[src/rtl/shift_pkg.sv]
// shift_pkg: shift micro-op encoding shared by the shift execution stage and its core
package shift_pkg;
  typedef enum logic [1:0] {
    SHIFT_SLL  = 2'd0,
    SHIFT_SRL  = 2'd1,
    SHIFT_SRA  = 2'd2,
    SHIFT_RSVD = 2'd3
  } shift_op_t;
endpackage

[src/rtl/shift_core.sv]
// shift_core: combinational op select over sll/srl/sra; op,a,shamt -> result, illegal (RSVD gives 0)
module shift_core
  import shift_pkg::*;
#(
  parameter int N = 32
) (
  input  shift_op_t            op,
  input  logic [N-1:0]         a,
  input  logic [$clog2(N)-1:0] shamt,
  output logic [N-1:0]         result,
  output logic                 illegal
);
  logic [N-1:0] sll_y, srl_y, sra_y;
  sll #(.N(N)) u_sll (.a(a), .shamt(shamt), .y(sll_y));
  srl #(.N(N)) u_srl (.a(a), .shamt(shamt), .y(srl_y));
  sra #(.N(N)) u_sra (.a(a), .shamt(shamt), .y(sra_y));
  always_comb begin
    result  = op == SHIFT_SLL ? sll_y :
              op == SHIFT_SRL ? srl_y :
              op == SHIFT_SRA ? sra_y : '0;
    illegal = op == SHIFT_RSVD;
  end
endmodule

[src/rtl/sll.sv]
// sll: combinational logical left barrel shifter; a by shamt -> y, zero fill
module sll #(
  parameter int N = 32
) (
  input  logic [N-1:0]         a,
  input  logic [$clog2(N)-1:0] shamt,
  output logic [N-1:0]         y
);
  assign y = a << shamt;
endmodule

[src/rtl/sra.sv]
// sra: combinational arithmetic right barrel shifter; a by shamt -> y, sign fill from a[N-1]
module sra #(
  parameter int N = 32
) (
  input  logic [N-1:0]         a,
  input  logic [$clog2(N)-1:0] shamt,
  output logic [N-1:0]         y
);
  assign y = $signed(a) >>> shamt;
endmodule

[src/rtl/srl.sv]
// srl: combinational logical right barrel shifter; a by shamt -> y, zero fill
module srl #(
  parameter int N = 32
) (
  input  logic [N-1:0]         a,
  input  logic [$clog2(N)-1:0] shamt,
  output logic [N-1:0]         y
);
  assign y = a >> shamt;
endmodule

[src/rtl/shift_exec_stage.sv]
// shift_exec_stage: two-stage shift pipeline; in_* valid/ready in, out_* valid/ready to writeback, op_count saturating retire count
module shift_exec_stage
  import shift_pkg::*;
#(
  parameter int N     = 32,
  parameter int CNT_W = 16
) (
  input  logic             clk,
  input  logic             rst_n,
  input  logic             in_valid,
  output logic             in_ready,
  input  logic [1:0]       in_op,
  input  logic [N-1:0]     in_a,
  input  logic [N-1:0]     in_b,
  input  logic [4:0]       in_rd,
  output logic             out_valid,
  input  logic             out_ready,
  output logic [N-1:0]     out_result,
  output logic [4:0]       out_rd,
  output logic             out_illegal,
  output logic [CNT_W-1:0] op_count
);
  localparam int SW = $clog2(N);
  logic           s1_valid, s2_valid, adv1, adv2, accept, core_illegal, s2_illegal;
  shift_op_t      s1_op;
  logic [N-1:0]   s1_a, s2_result, core_result;
  logic [SW-1:0]  s1_shamt;
  logic [4:0]     s1_rd, s2_rd;
  assign adv2        = s2_valid & out_ready;
  assign adv1        = s1_valid & (~s2_valid | out_ready);
  assign in_ready    = ~s1_valid | adv1;
  assign accept      = in_valid & in_ready;
  assign out_valid   = s2_valid;
  assign out_result  = s2_result;
  assign out_rd      = s2_rd;
  assign out_illegal = s2_illegal;
  shift_core #(.N(N)) u_core (
    .op(s1_op), .a(s1_a), .shamt(s1_shamt), .result(core_result), .illegal(core_illegal)
  );
  always_ff @(posedge clk or negedge rst_n) begin
    if (!rst_n) begin
      s1_valid   <= 1'b0;
      s1_op      <= SHIFT_SLL;
      s1_a       <= '0;
      s1_shamt   <= '0;
      s1_rd      <= '0;
      s2_valid   <= 1'b0;
      s2_result  <= '0;
      s2_rd      <= '0;
      s2_illegal <= 1'b0;
      op_count   <= '0;
    end else begin
      if (accept) begin
        s1_valid <= 1'b1;
        s1_op    <= shift_op_t'(in_op);
        s1_a     <= in_a;
        s1_shamt <= in_b[SW-1:0];
        s1_rd    <= in_rd;
      end else if (adv1) s1_valid <= 1'b0;
      if (adv1) begin
        s2_valid   <= 1'b1;
        s2_result  <= core_result;
        s2_rd      <= s1_rd;
        s2_illegal <= core_illegal;
      end else if (adv2) s2_valid <= 1'b0;
      if (adv2 && !(&op_count)) op_count <= op_count + CNT_W'(1);
    end
  end
endmodule
[config.mk]
export PLATFORM = asap7
export DESIGN_NAME = shift_exec_stage
export DESIGN_NICKNAME = d
export VERILOG_FILES = /design/src/rtl/shift_pkg.sv /design/src/rtl/shift_core.sv /design/src/rtl/sll.sv /design/src/rtl/sra.sv /design/src/rtl/srl.sv /design/src/rtl/shift_exec_stage.sv
export SDC_FILE = /design/constraint.sdc
export NUM_CORES = 1
export LEC_CHECK = 0
export BUFFER_PORTS_ARGS = -buffer_cell BUFx2_ASAP7_75t_R
export CORE_UTILIZATION = 38
export CORNER = BC
export CTS_CLUSTER_SIZE = 25
export DETAILED_ROUTE_END_ITERATION = 7
export PLACE_DENSITY = 0.68
export RECOVER_POWER = 50
export SETUP_SLACK_MARGIN = 2.0
export SLEW_MARGIN = 5
export SYNTH_ARGS = -nofsm -noshare
export SYNTH_HDL_FRONTEND = slang
export SYNTH_SLANG_ARGS = --single-unit
[constraint.sdc]
# times in ps, capacitances in fF
create_clock -name clk -period 300 [get_ports clk]
set_clock_uncertainty 10 [all_clocks]
set_input_delay 30 -clock clk [delete_from_list [all_inputs] [get_ports clk]]
set_output_delay 30 -clock clk [all_outputs]
set_load 2 [all_outputs]
==> results of run 1 <==
sequential cells by signal (all words and copies together), names as in the netlist:
name	flops
out_rd	5
op_count	16
s1_op	2
s1_rd	5
out_illegal	1
out_valid	1
s1_a	32
out_result	32
s1_valid	1
s1_shamt	5
metrics by stage:
step / instance area, µm² / cells
after detailed placement: 142 / 1316
after global routing: 152 / 1451
after global placement: 142 / 1316
after floorplan: 132 / 1116
after CTS: 152 / 1446
final: 152 / 1451
worst max path at each step:
stage,start,to,slack (ps),depth (start not counted)
final,s1_shamt[1],out_result[0],20,8
after detailed placement,op_count[1],op_count[13],28,7
after floorplan,op_count[1],op_count[13],38,7
after global placement,op_count[1],op_count[13],30,7
after global routing,op_count[0],op_count[13],16,7
after CTS,op_count[1],op_count[13],23,7
cell type report:
cell class / count / area [µm²] / share of cell area (%)
clock inverter: 3 / 0.277 / 0.182
inverter: 78 / 3.43 / 2.25
sequential: 100 / 37.9 / 24.9
tie: 100 / 4.37 / 2.87
timing repair buffer: 267 / 20.6 / 13.5
multi-input combinational: 756 / 80.1 / 52.6
clock buffer: 13 / 1.79 / 1.18
tap: 134 / 3.91 / 2.57
layer usage:
layer  vias up  track usage (%)
M3         900             20.0
M1        4211                -
M2        6213             25.1
M5           4             2.47
M7           -                0
M4         127             3.01
M6           0                0
repair_timing:
item                                   CTS  global route
endpoints found under the hold margin   51             5
hold buffers                           114             5
gates resized for setup                  0             0
cell usage in the layout (no fill, tap or decap), types with 15 or more instances in the layout:
cell type and count:
AND2x2 53, AND3x1 30, AO21x1 110, AO221x1 22, AO22x1 20, AOI211x1 15, AOI21x1 27, BUFx2 228
BUFx3 30, DFFASRHQNx1 100, INVx1 77, NAND2x1 46, NOR2x1 44, OA211x2 94, OA21x2 67, OAI21x1 35
OR2x2 44, OR3x1 69, TIEHIx1 100
synthesized netlist by cell type (2+ instances only):
cell type,count
OAI22x1,3
OA21x2,67
AOI211x1,15
INVx1,78
NOR3x1,3
OR2x2,44
XNOR2x2,7
NAND3x1,2
OAI21x1,35
OA31x2,2
AO32x1,9
NAND2x1,46
AO22x1,20
OA22x2,11
OR3x1,69
AOI221x1,2
DFFASRHQNx1,100
OR4x1,10
AO221x1,22
AOI21x1,27
AND2x2,53
NOR2x1,44
OA211x2,94
AO211x2,3
OA222x2,4
AO21x1,110
BUFx2,82
AOI22x1,14
AO222x2,3
AND4x1,3
AND3x1,30
power by group:
part / internal, mW / switching [mW]
Clock: 0.161 / 0.179
Combinational: 0.684 / 0.746
Sequential: 0.576 / 0.104
Total: 1.42 / 1.03
cell families after synthesis:
kind of cell | after synthesis
compound gates | 444
simple gates | 304
buf+inv | 160
flops | 100
xor+xnor | 8
other cells | 1
critical path, stage by stage, from the launching register on:
cell	delay, ps
DFFASRHQNx1	54
BUFx3	31
OR2x2	26
OA211x2	26
AO21x1	24
AO21x1	21
OR4x1	26
OA211x2	29
AOI21x1	9
==> out/qor.yml, run 1 <==
num_vias: 11455
synth_comb_area_leader: "compound AO/OA/AOI/OAI gates"
crit_fanout: 25
synth_compound_area_share_pct: 40.5
place.gp.congestion: 0.685
cap_violations: 0
r2r-start: "s1_shamt[1]"
pre_cts_ws_ps: 27.9
layout.nets: 1387
ant_nets: 0
htreeDepth: 3
wl_m4_um: 472
postCtsSetupBuffers: 0
pin_count: 131
synthXorXnorAreaFrac_pct: 1.02
die_width_um: 20.3
synth_top_cell_by_area: "DFFASRHQNx1"
cts-root-buf: "BUFx4"
min-delay-start: "in_a[25]"
drt_iter0_markers: 321
wl_m2_mm: 1.30
yosysSeqAreaShare_pct: 29.8
critical_path_class: "reg2reg"
grt_usage_pct: 10.4
rsz0062_at_grt: "false"
grt_pass1_wl_mm: 5.40
synthesis.instances: 1017
critPathCaptureType: "flop"
worst_slack_ps: 20.4
clk_latency_ps: 53
fillers: 1795
cts_buffer_depth: 2
arrival_ps: 307
ys_ff_latch: 100
vdd_ir_drop_max_mv: 3.38
fin_util_pct: 46.1
coreArea_um2: 330
ys_warn_count: 1
synth-simple-area-share_pct: 21.3
hold_violations: 0
grt_max_degree: 46
fmax_mhz: 3580
die_height_um: 20.3
first_global_vias: 9845
power_leakage_nw: 79.7
cts_tree: "built"
worstHoldEndpoint: "s1_a[25]"
hold_depth: 4
viasPerCell: 7.89
hpwl_mm: 2.73
area_growth_pct: 19.5
critPathRequiredTime_ps: 328
whs_ps: 2.63
netlist_area_um2: 127
ys.flop_type: "DFFASRHQNx1"
portBuffers: 103
tightestPinTransition_ps: 163
drtPass1Iterations: 6
drc_errors: 0
outcome: "completed"
path_clk_slew_ps: 23
fin_total_pwr_mw: 2.45
yosysTopAreaCellShare_pct: 29.8
synthAdderAreaFrac_pct: 0
relSlewSlack_pct: 49.0
fin_crit_sh_pct: 93.2
globalRouteOverflowTotal: 0
min_period_ps: 280
start_util_pct: 38.6
cts_buffers: 9
finalWirelength_mm: 3.57
ys_async_sr_fraction_pct: 100
rows: 67
top_layer_used: "M6"
ys_top_cells_by_area: "DFFASRHQNx1 30%, OA211x2 8.6%, AO21x1 7.6%"
setup_viol: 0
slew_violations: 0
diodes: 0
setup_tns_ps: 0
hp-class: "in2reg"
cp-start-kind: "flop"
die_area_um2: 413
routedWlPerCell_um: 2.46
wl_m3_mm: 1.68
synth_cell_types: 36
r2r_setup_slack_ps: 20
drive_gt1_share_pct: 43.7
powerDensity_nw_per_um2: 16100
syn_avg_cell_area_um2: 0.125
rr_worst_depth: 8
clock-sinks: 100
r2r_end: "out_result[0]"
(Power assumes the default switching activity.)
==> inputs of run 2 (changes only) <==
--- a/config.mk
+++ b/config.mk
@@ -6,11 +6,11 @@
 export NUM_CORES = 1
 export LEC_CHECK = 0
 export BUFFER_PORTS_ARGS = -buffer_cell BUFx2_ASAP7_75t_R
-export CORE_UTILIZATION = 38
+export CORE_UTILIZATION = 50
 export CORNER = BC
 export CTS_CLUSTER_SIZE = 25
 export DETAILED_ROUTE_END_ITERATION = 7
-export PLACE_DENSITY = 0.68
+export PLACE_DENSITY = 0.82
 export RECOVER_POWER = 50
 export SETUP_SLACK_MARGIN = 2.0
 export SLEW_MARGIN = 5
==> run 2 against run 1 <==
  * Via count increased by 0.13%
  * Largest power group unchanged
  * Register-to-register slack worse by 4 ps
  * Wire length down 5.6%
  * First-iteration DRC count rose by 38%
  * Critical endpoint unchanged
  * Die area is 22% lower
  * Sequential cell count did not move
  * Cell count shrank 2.1%
  * Core utilization increased by 14 points
==> out/qor.yml, run 2 (synthesis results as in run 1) <==
hold_violations: 0  # unchanged
fin_total_pwr_mw: 2.38  # was 2.45 mW
finalWirelength_mm: 3.37  # was 3.57 mm
power_leakage_nw: 78.8  # was 79.7 nW
hpwl_mm: 2.55  # was 2.73 mm
wl_m4_um: 527  # was 472 µm
ant_nets: 0  # unchanged
relSlewSlack_pct: 61.4  # was 49.0%
critPathCaptureType: "flop"  # unchanged
viasPerCell: 8.08  # was 7.89
num_vias: 11470  # was 11455
routedWlPerCell_um: 2.37  # was 2.46 µm
drtPass1Iterations: 6  # unchanged
place.gp.congestion: 0.686  # was 0.685
coreArea_um2: 249  # was 330 µm²
clock-sinks: 100  # unchanged
outcome: "completed"  # unchanged
drt_iter0_markers: 444  # was 321
rsz0062_at_grt: "false"  # unchanged
area_growth_pct: 18.3  # was 19.5%
cap_violations: 0  # unchanged
wl_m3_mm: 1.62  # was 1.68 mm
postCtsSetupBuffers: 0  # unchanged
vdd_ir_drop_max_mv: 5.38  # was 3.38 mV
die_height_um: 18.0  # was 20.3 µm
register_area_um2: 37.9  # unchanged
setup_viol: 0  # unchanged
drc_errors: 0  # unchanged
multi_input_area_um2: 80.1  # unchanged
rows: 58  # was 67
die_width_um: 18.0  # was 20.3 µm
tightestPinTransition_ps: 123  # was 163 ps
drive_gt1_share_pct: 43.1  # was 43.7%
critPathRequiredTime_ps: 328  # about the same
wl_m2_mm: 1.06  # was 1.30 mm
start_util_pct: 51.1  # was 38.6%
layout_common_cells: "222 x BUFx2, 110 x AO21x1, 100 x DFFASRHQNx1, 100 x TIEHIx1, 94 x OA211x2"  # was 228 x BUFx2, 110 x AO21x1, 100 x DFFASRHQNx1, 100 x TIEHIx1, 94 x OA211x2
layout.nets: 1374  # was 1387
first_global_vias: 9915  # was 9845
grt_max_degree: 67  # was 46
powerDensity_nw_per_um2: 15800  # was 16100 nW/µm²
path_clk_slew_ps: 24  # was 23 ps
cts-root-buf: "BUFx4"  # unchanged
globalRouteOverflowTotal: 0  # unchanged
cts_tree: "built"  # unchanged
fmax_mhz: 3530  # was 3580 MHz
critical_path_class: "reg2reg"  # unchanged
fillers: 1389  # was 1795
hp-class: "in2reg"  # unchanged
grt_pass1_wl_mm: 5.11  # was 5.40 mm
die_area_um2: 323  # was 413 µm²
cts_buffer_depth: 2  # unchanged
fin_crit_sh_pct: 94.4  # was 93.2%
cp-start-kind: "flop"  # unchanged
pin_count: 131  # unchanged
crit_fanout: 38  # was 25
arrival_ps: 312  # was 307 ps
htreeDepth: 3  # unchanged
mostFrequentLayoutCell: "BUFx2"  # unchanged
grt_usage_pct: 12.2  # was 10.4%
slew_violations: 0  # unchanged
clk_latency_ps: 53  # about the same
portBuffers: 103  # unchanged
setup_tns_ps: 0  # unchanged
min_period_ps: 283  # was 280 ps
diodes: 0  # unchanged
cts_buffers: 9  # unchanged
==> run 2: cell types whose count changed in the layout (fill, tap and decap cells not counted), sizes merged <==
cell and delta:
BUF -15, CKINVDC +1, INV +1
==> run 2: where the power goes <==
group / total, mW / switching [mW] / internal (mW)
sequential: 0.681 / 0.104 / 0.576
combinational: 1.41 / 0.735 / 0.671
clock: 0.297 / 0.185 / 0.112
==> run 2: stage by stage <==
step / hold slack [ps] / cells / cell area, µm² / setup WS [ps] / util, %
after floorplan: 3.10 / 1116 / 132 / 38.2 / -
after global placement: 28.2 / 1291 / 141 / 30.3 / 56.4
after detailed placement: 28.8 / 1291 / 141 / 25.1 / 56.4
after CTS: 0.328 / 1400 / 150 / 20.6 / 59.9
after global routing: 0.252 / 1420 / 151 / 15.6 / 60.4
final: 1.98 / 1420 / 151 / 16.7 / 60.4
==> run 2: area by class of cell <==
class,instances,area share [%]
Multi-Input combinational cell,756,53.1
Tap cell,116,2.24
Tie cell,100,2.90
Sequential cell,100,25.1
Clock inverter,5,0.464
Inverter,78,2.27
Timing Repair Buffer,254,13.1
Clock buffer,11,0.812
==> run 2: path summary, 6_finish.rpt <==
check	start	end	slack [ps]	depth (start not counted)
max in group asynchronous	rst_n	out_result[26]	176	4
hold reg to reg	out_illegal	out_illegal	29	1
hold / removal	in_a[10]	s1_a[10]	2	4
setup / recovery	s1_shamt[0]	out_result[0]	17	8
setup reg to reg	s1_shamt[0]	out_result[0]	17	8
min in group asynchronous	rst_n	s1_a[28]	7	3
==> run 2: repair_timing <==
item                                   in CTS  in global routing
resized for setup                           0                  0
endpoints found under the hold margin      77                 20
hold buffers                               93                 20
==> run 2: worst max-delay path: stages, from the launching register on <==
cell	delay, ps
DFFASRHQNx1	53
INVx1	14
BUFx3	31
OA211x2	46
OA21x2	18
AO21x1	19
OR4x1	26
OA211x2	29
AOI21x1	10
==> run 2: per-layer routing <==
layer	track usage, %	vias up	share of wire (%)
M1	-	4184	-
M2	28.6	6039	32
M3	24.0	1071	48
M4	3.58	172	16
M5	3.76	4	4.4
M6	0	0	0.089
M7	0	-	0
==> inputs of run 3 (changes only) <==
--- a/config.mk
+++ b/config.mk
@@ -6,11 +6,13 @@
 export NUM_CORES = 1
 export LEC_CHECK = 0
 export BUFFER_PORTS_ARGS = -buffer_cell BUFx2_ASAP7_75t_R
-export CORE_UTILIZATION = 50
+export CELL_PAD_IN_SITES_DETAIL_PLACEMENT = 1
+export CELL_PAD_IN_SITES_GLOBAL_PLACEMENT = 2
+export CORE_UTILIZATION = 38
 export CORNER = BC
 export CTS_CLUSTER_SIZE = 25
 export DETAILED_ROUTE_END_ITERATION = 7
-export PLACE_DENSITY = 0.82
+export PLACE_DENSITY = 0.92
 export RECOVER_POWER = 50
 export SETUP_SLACK_MARGIN = 2.0
 export SLEW_MARGIN = 5
==> run 3 against run 2 <==
  * Non-clock buffer count unchanged
  * Cell count is 1.3% higher
  * Clock power increased by 20%
  * Critical path depth unchanged
  * Combinational power hardly changed
  * Critical endpoint unchanged
  * Highest routed layer is now M5
==> out/qor.yml, run 3 (synthesis results as in run 1) <==
wl_m3_mm: 1.89  # was 1.62 mm
globalRouteOverflowTotal: 0  # unchanged
die_height_um: 20.3  # was 18.0 µm
layout.nets: 1374  # unchanged
path_clk_slew_ps: 22  # was 24 ps
routedWlPerCell_um: 2.65  # was 2.37 µm
hp-class: "in2reg"  # unchanged
min_period_ps: 291  # was 283 ps
num_vias: 11476  # was 11470
fin_util_pct: 46.0  # was 60.4%
setup_viol: 0  # unchanged
rows: 67  # was 58
drc_errors: 0  # unchanged
crit_fanout: 58  # was 38
area_growth_pct: 19.1  # was 18.3%
hpwl_mm: 2.92  # was 2.55 mm
outcome: "completed"  # unchanged
clk_latency_ps: 52  # was 53 ps
layout_common_cells: "213 x BUFx2, 110 x AO21x1, 100 x DFFASRHQNx1, 100 x TIEHIx1, 94 x OA211x2"  # was 222 x BUFx2, 110 x AO21x1, 100 x DFFASRHQNx1, 100 x TIEHIx1, 94 x OA211x2
critical_path_class: "reg2reg"  # unchanged
critPathCaptureType: "flop"  # unchanged
drtPass1Iterations: 4  # was 6
grt_max_degree: 59  # was 67
cts_tree: "built"  # unchanged
fmax_mhz: 3440  # was 3530 MHz
slowest_stage: "OA211x2"  # was DFFASRHQNx1
cts_buffers: 9  # unchanged
whs_ps: 2.98  # was 1.98 ps
cpPeakStageDelay_ps: 53  # about the same
coreArea_um2: 330  # was 249 µm²
die_area_um2: 413  # was 323 µm²
htreeDepth: 3  # unchanged
wl_m4_um: 409  # was 527 µm
crit_chain: "INVx1, BUFx6f, OA211x2, OA21x2, AO21x1, OR4x1, OA211x2, AOI21x1"  # was INVx1, BUFx3, OA211x2, OA21x2, AO21x1, OR4x1, OA211x2, AOI21x1
setup_tns_ps: 0  # unchanged
diodes: 0  # unchanged
cts_buffer_depth: 2  # unchanged
stdcell_count: 1438  # was 1420
portBuffers: 103  # unchanged
critPathRequiredTime_ps: 327  # was 328 ps
viasPerCell: 7.98  # was 8.08
relSlewSlack_pct: 30.2  # was 61.4%
place_inst: 1314  # was 1291
first_global_vias: 10432  # was 9915
grt_pass1_wl_mm: 5.74  # was 5.11 mm
fin_crit_sh_pct: 96.9  # was 94.4%
finalWirelength_mm: 3.81  # was 3.37 mm
tightestPinTransition_ps: 223  # was 123 ps
powerDensity_nw_per_um2: 16300  # was 15800 nW/µm²
cap_violations: 0  # unchanged
pin_count: 131  # unchanged
mostFrequentLayoutCell: "BUFx2"  # unchanged
rsz0062_at_grt: "false"  # unchanged
power_leakage_nw: 79.5  # was 78.8 nW
cp-start-kind: "flop"  # unchanged
wl_m2_mm: 1.40  # was 1.06 mm
hold_violations: 0  # unchanged
start_util_pct: 38.6  # was 51.1%
top_layer_used: "M5"  # was M6
ant_nets: 0  # unchanged
grt_usage_pct: 11.1  # was 12.2%
drt_iter0_markers: 341  # was 444
clock-sinks: 100  # unchanged
die_width_um: 20.3  # was 18.0 µm
cts-root-buf: "BUFx4"  # unchanged
cpMostUsedCell: "OA211x2"  # unchanged
arrival_ps: 317  # was 312 ps
place.gp.congestion: 0.685  # was 0.686
vdd_ir_drop_max_mv: 4.20  # was 5.38 mV
slew_violations: 0  # unchanged
drive_gt1_share_pct: 43.1  # unchanged
==> run 3: power breakdown <==
| group | switching (mW) | internal, mW |
|---|---|---|
| Combinational | 0.756 | 0.681 |
| Clock | 0.169 | 0.186 |
| Sequential | 0.103 | 0.577 |
==> run 3: repair_timing <==
item,in CTS,in global routing
hold buffers,102,6
endpoints found under the hold margin,67,6
setup buffers,0,0
gates resized for setup,0,0
==> run 3: final cells by class <==
cell class	count	area, µm²
Clock buffer	15	2.14
Clock inverter	1	0.0875
Fill cell	2304	178
Inverter	78	3.43
Multi-Input combinational cell	756	80.1
Sequential cell	100	37.9
Tap cell	134	3.91
Tie cell	100	4.37
Timing Repair Buffer	254	19.8
==> run 3: through the flow <==
step           power [mW]  area, µm²  setup WS [ps]
3_3_place_gp         2.06        142           30.3
4_1_cts              2.46        151           22.6
5_1_grt              2.55        152           12.6
2_1_floorplan        1.79        132           38.2
6_report             2.47        152           9.39
3_5_place_dp         2.08        142           26.9
==> run 3: critical path, delay by kind of cell, from the launching register on <==
family	cells	cell delay [ps]
AO/OA/AOI/OAI	5	131
buffers and inverters	2	31
flip-flops	1	51
AND/OR/NAND/NOR	1	26
==> run 3: layer usage <==
| metal | up-vias | track usage [%] |
|---|---|---|
| M6 | 0 | 0 |
| M3 | 776 | 22.7 |
| M4 | 102 | 3.04 |
| M5 | 0 | 2.30 |
| M1 | 4184 | - |
| M7 | - | 0 |
| M2 | 6414 | 25.6 |
==> run 3: worst paths after layout <==
kind	from	to	slack (ps)	cells after the start
worst max-delay path	s1_shamt[0]	out_result[0]	9	8
worst min-delay path	in_a[23]	s1_a[23]	3	4
worst max register to register	s1_shamt[0]	out_result[0]	9	8
worst min register to register	out_result[11]	out_result[11]	29	1
max in group asynchronous	rst_n	out_result[1]	187	4
min in group asynchronous	rst_n	op_count[0]	14	4
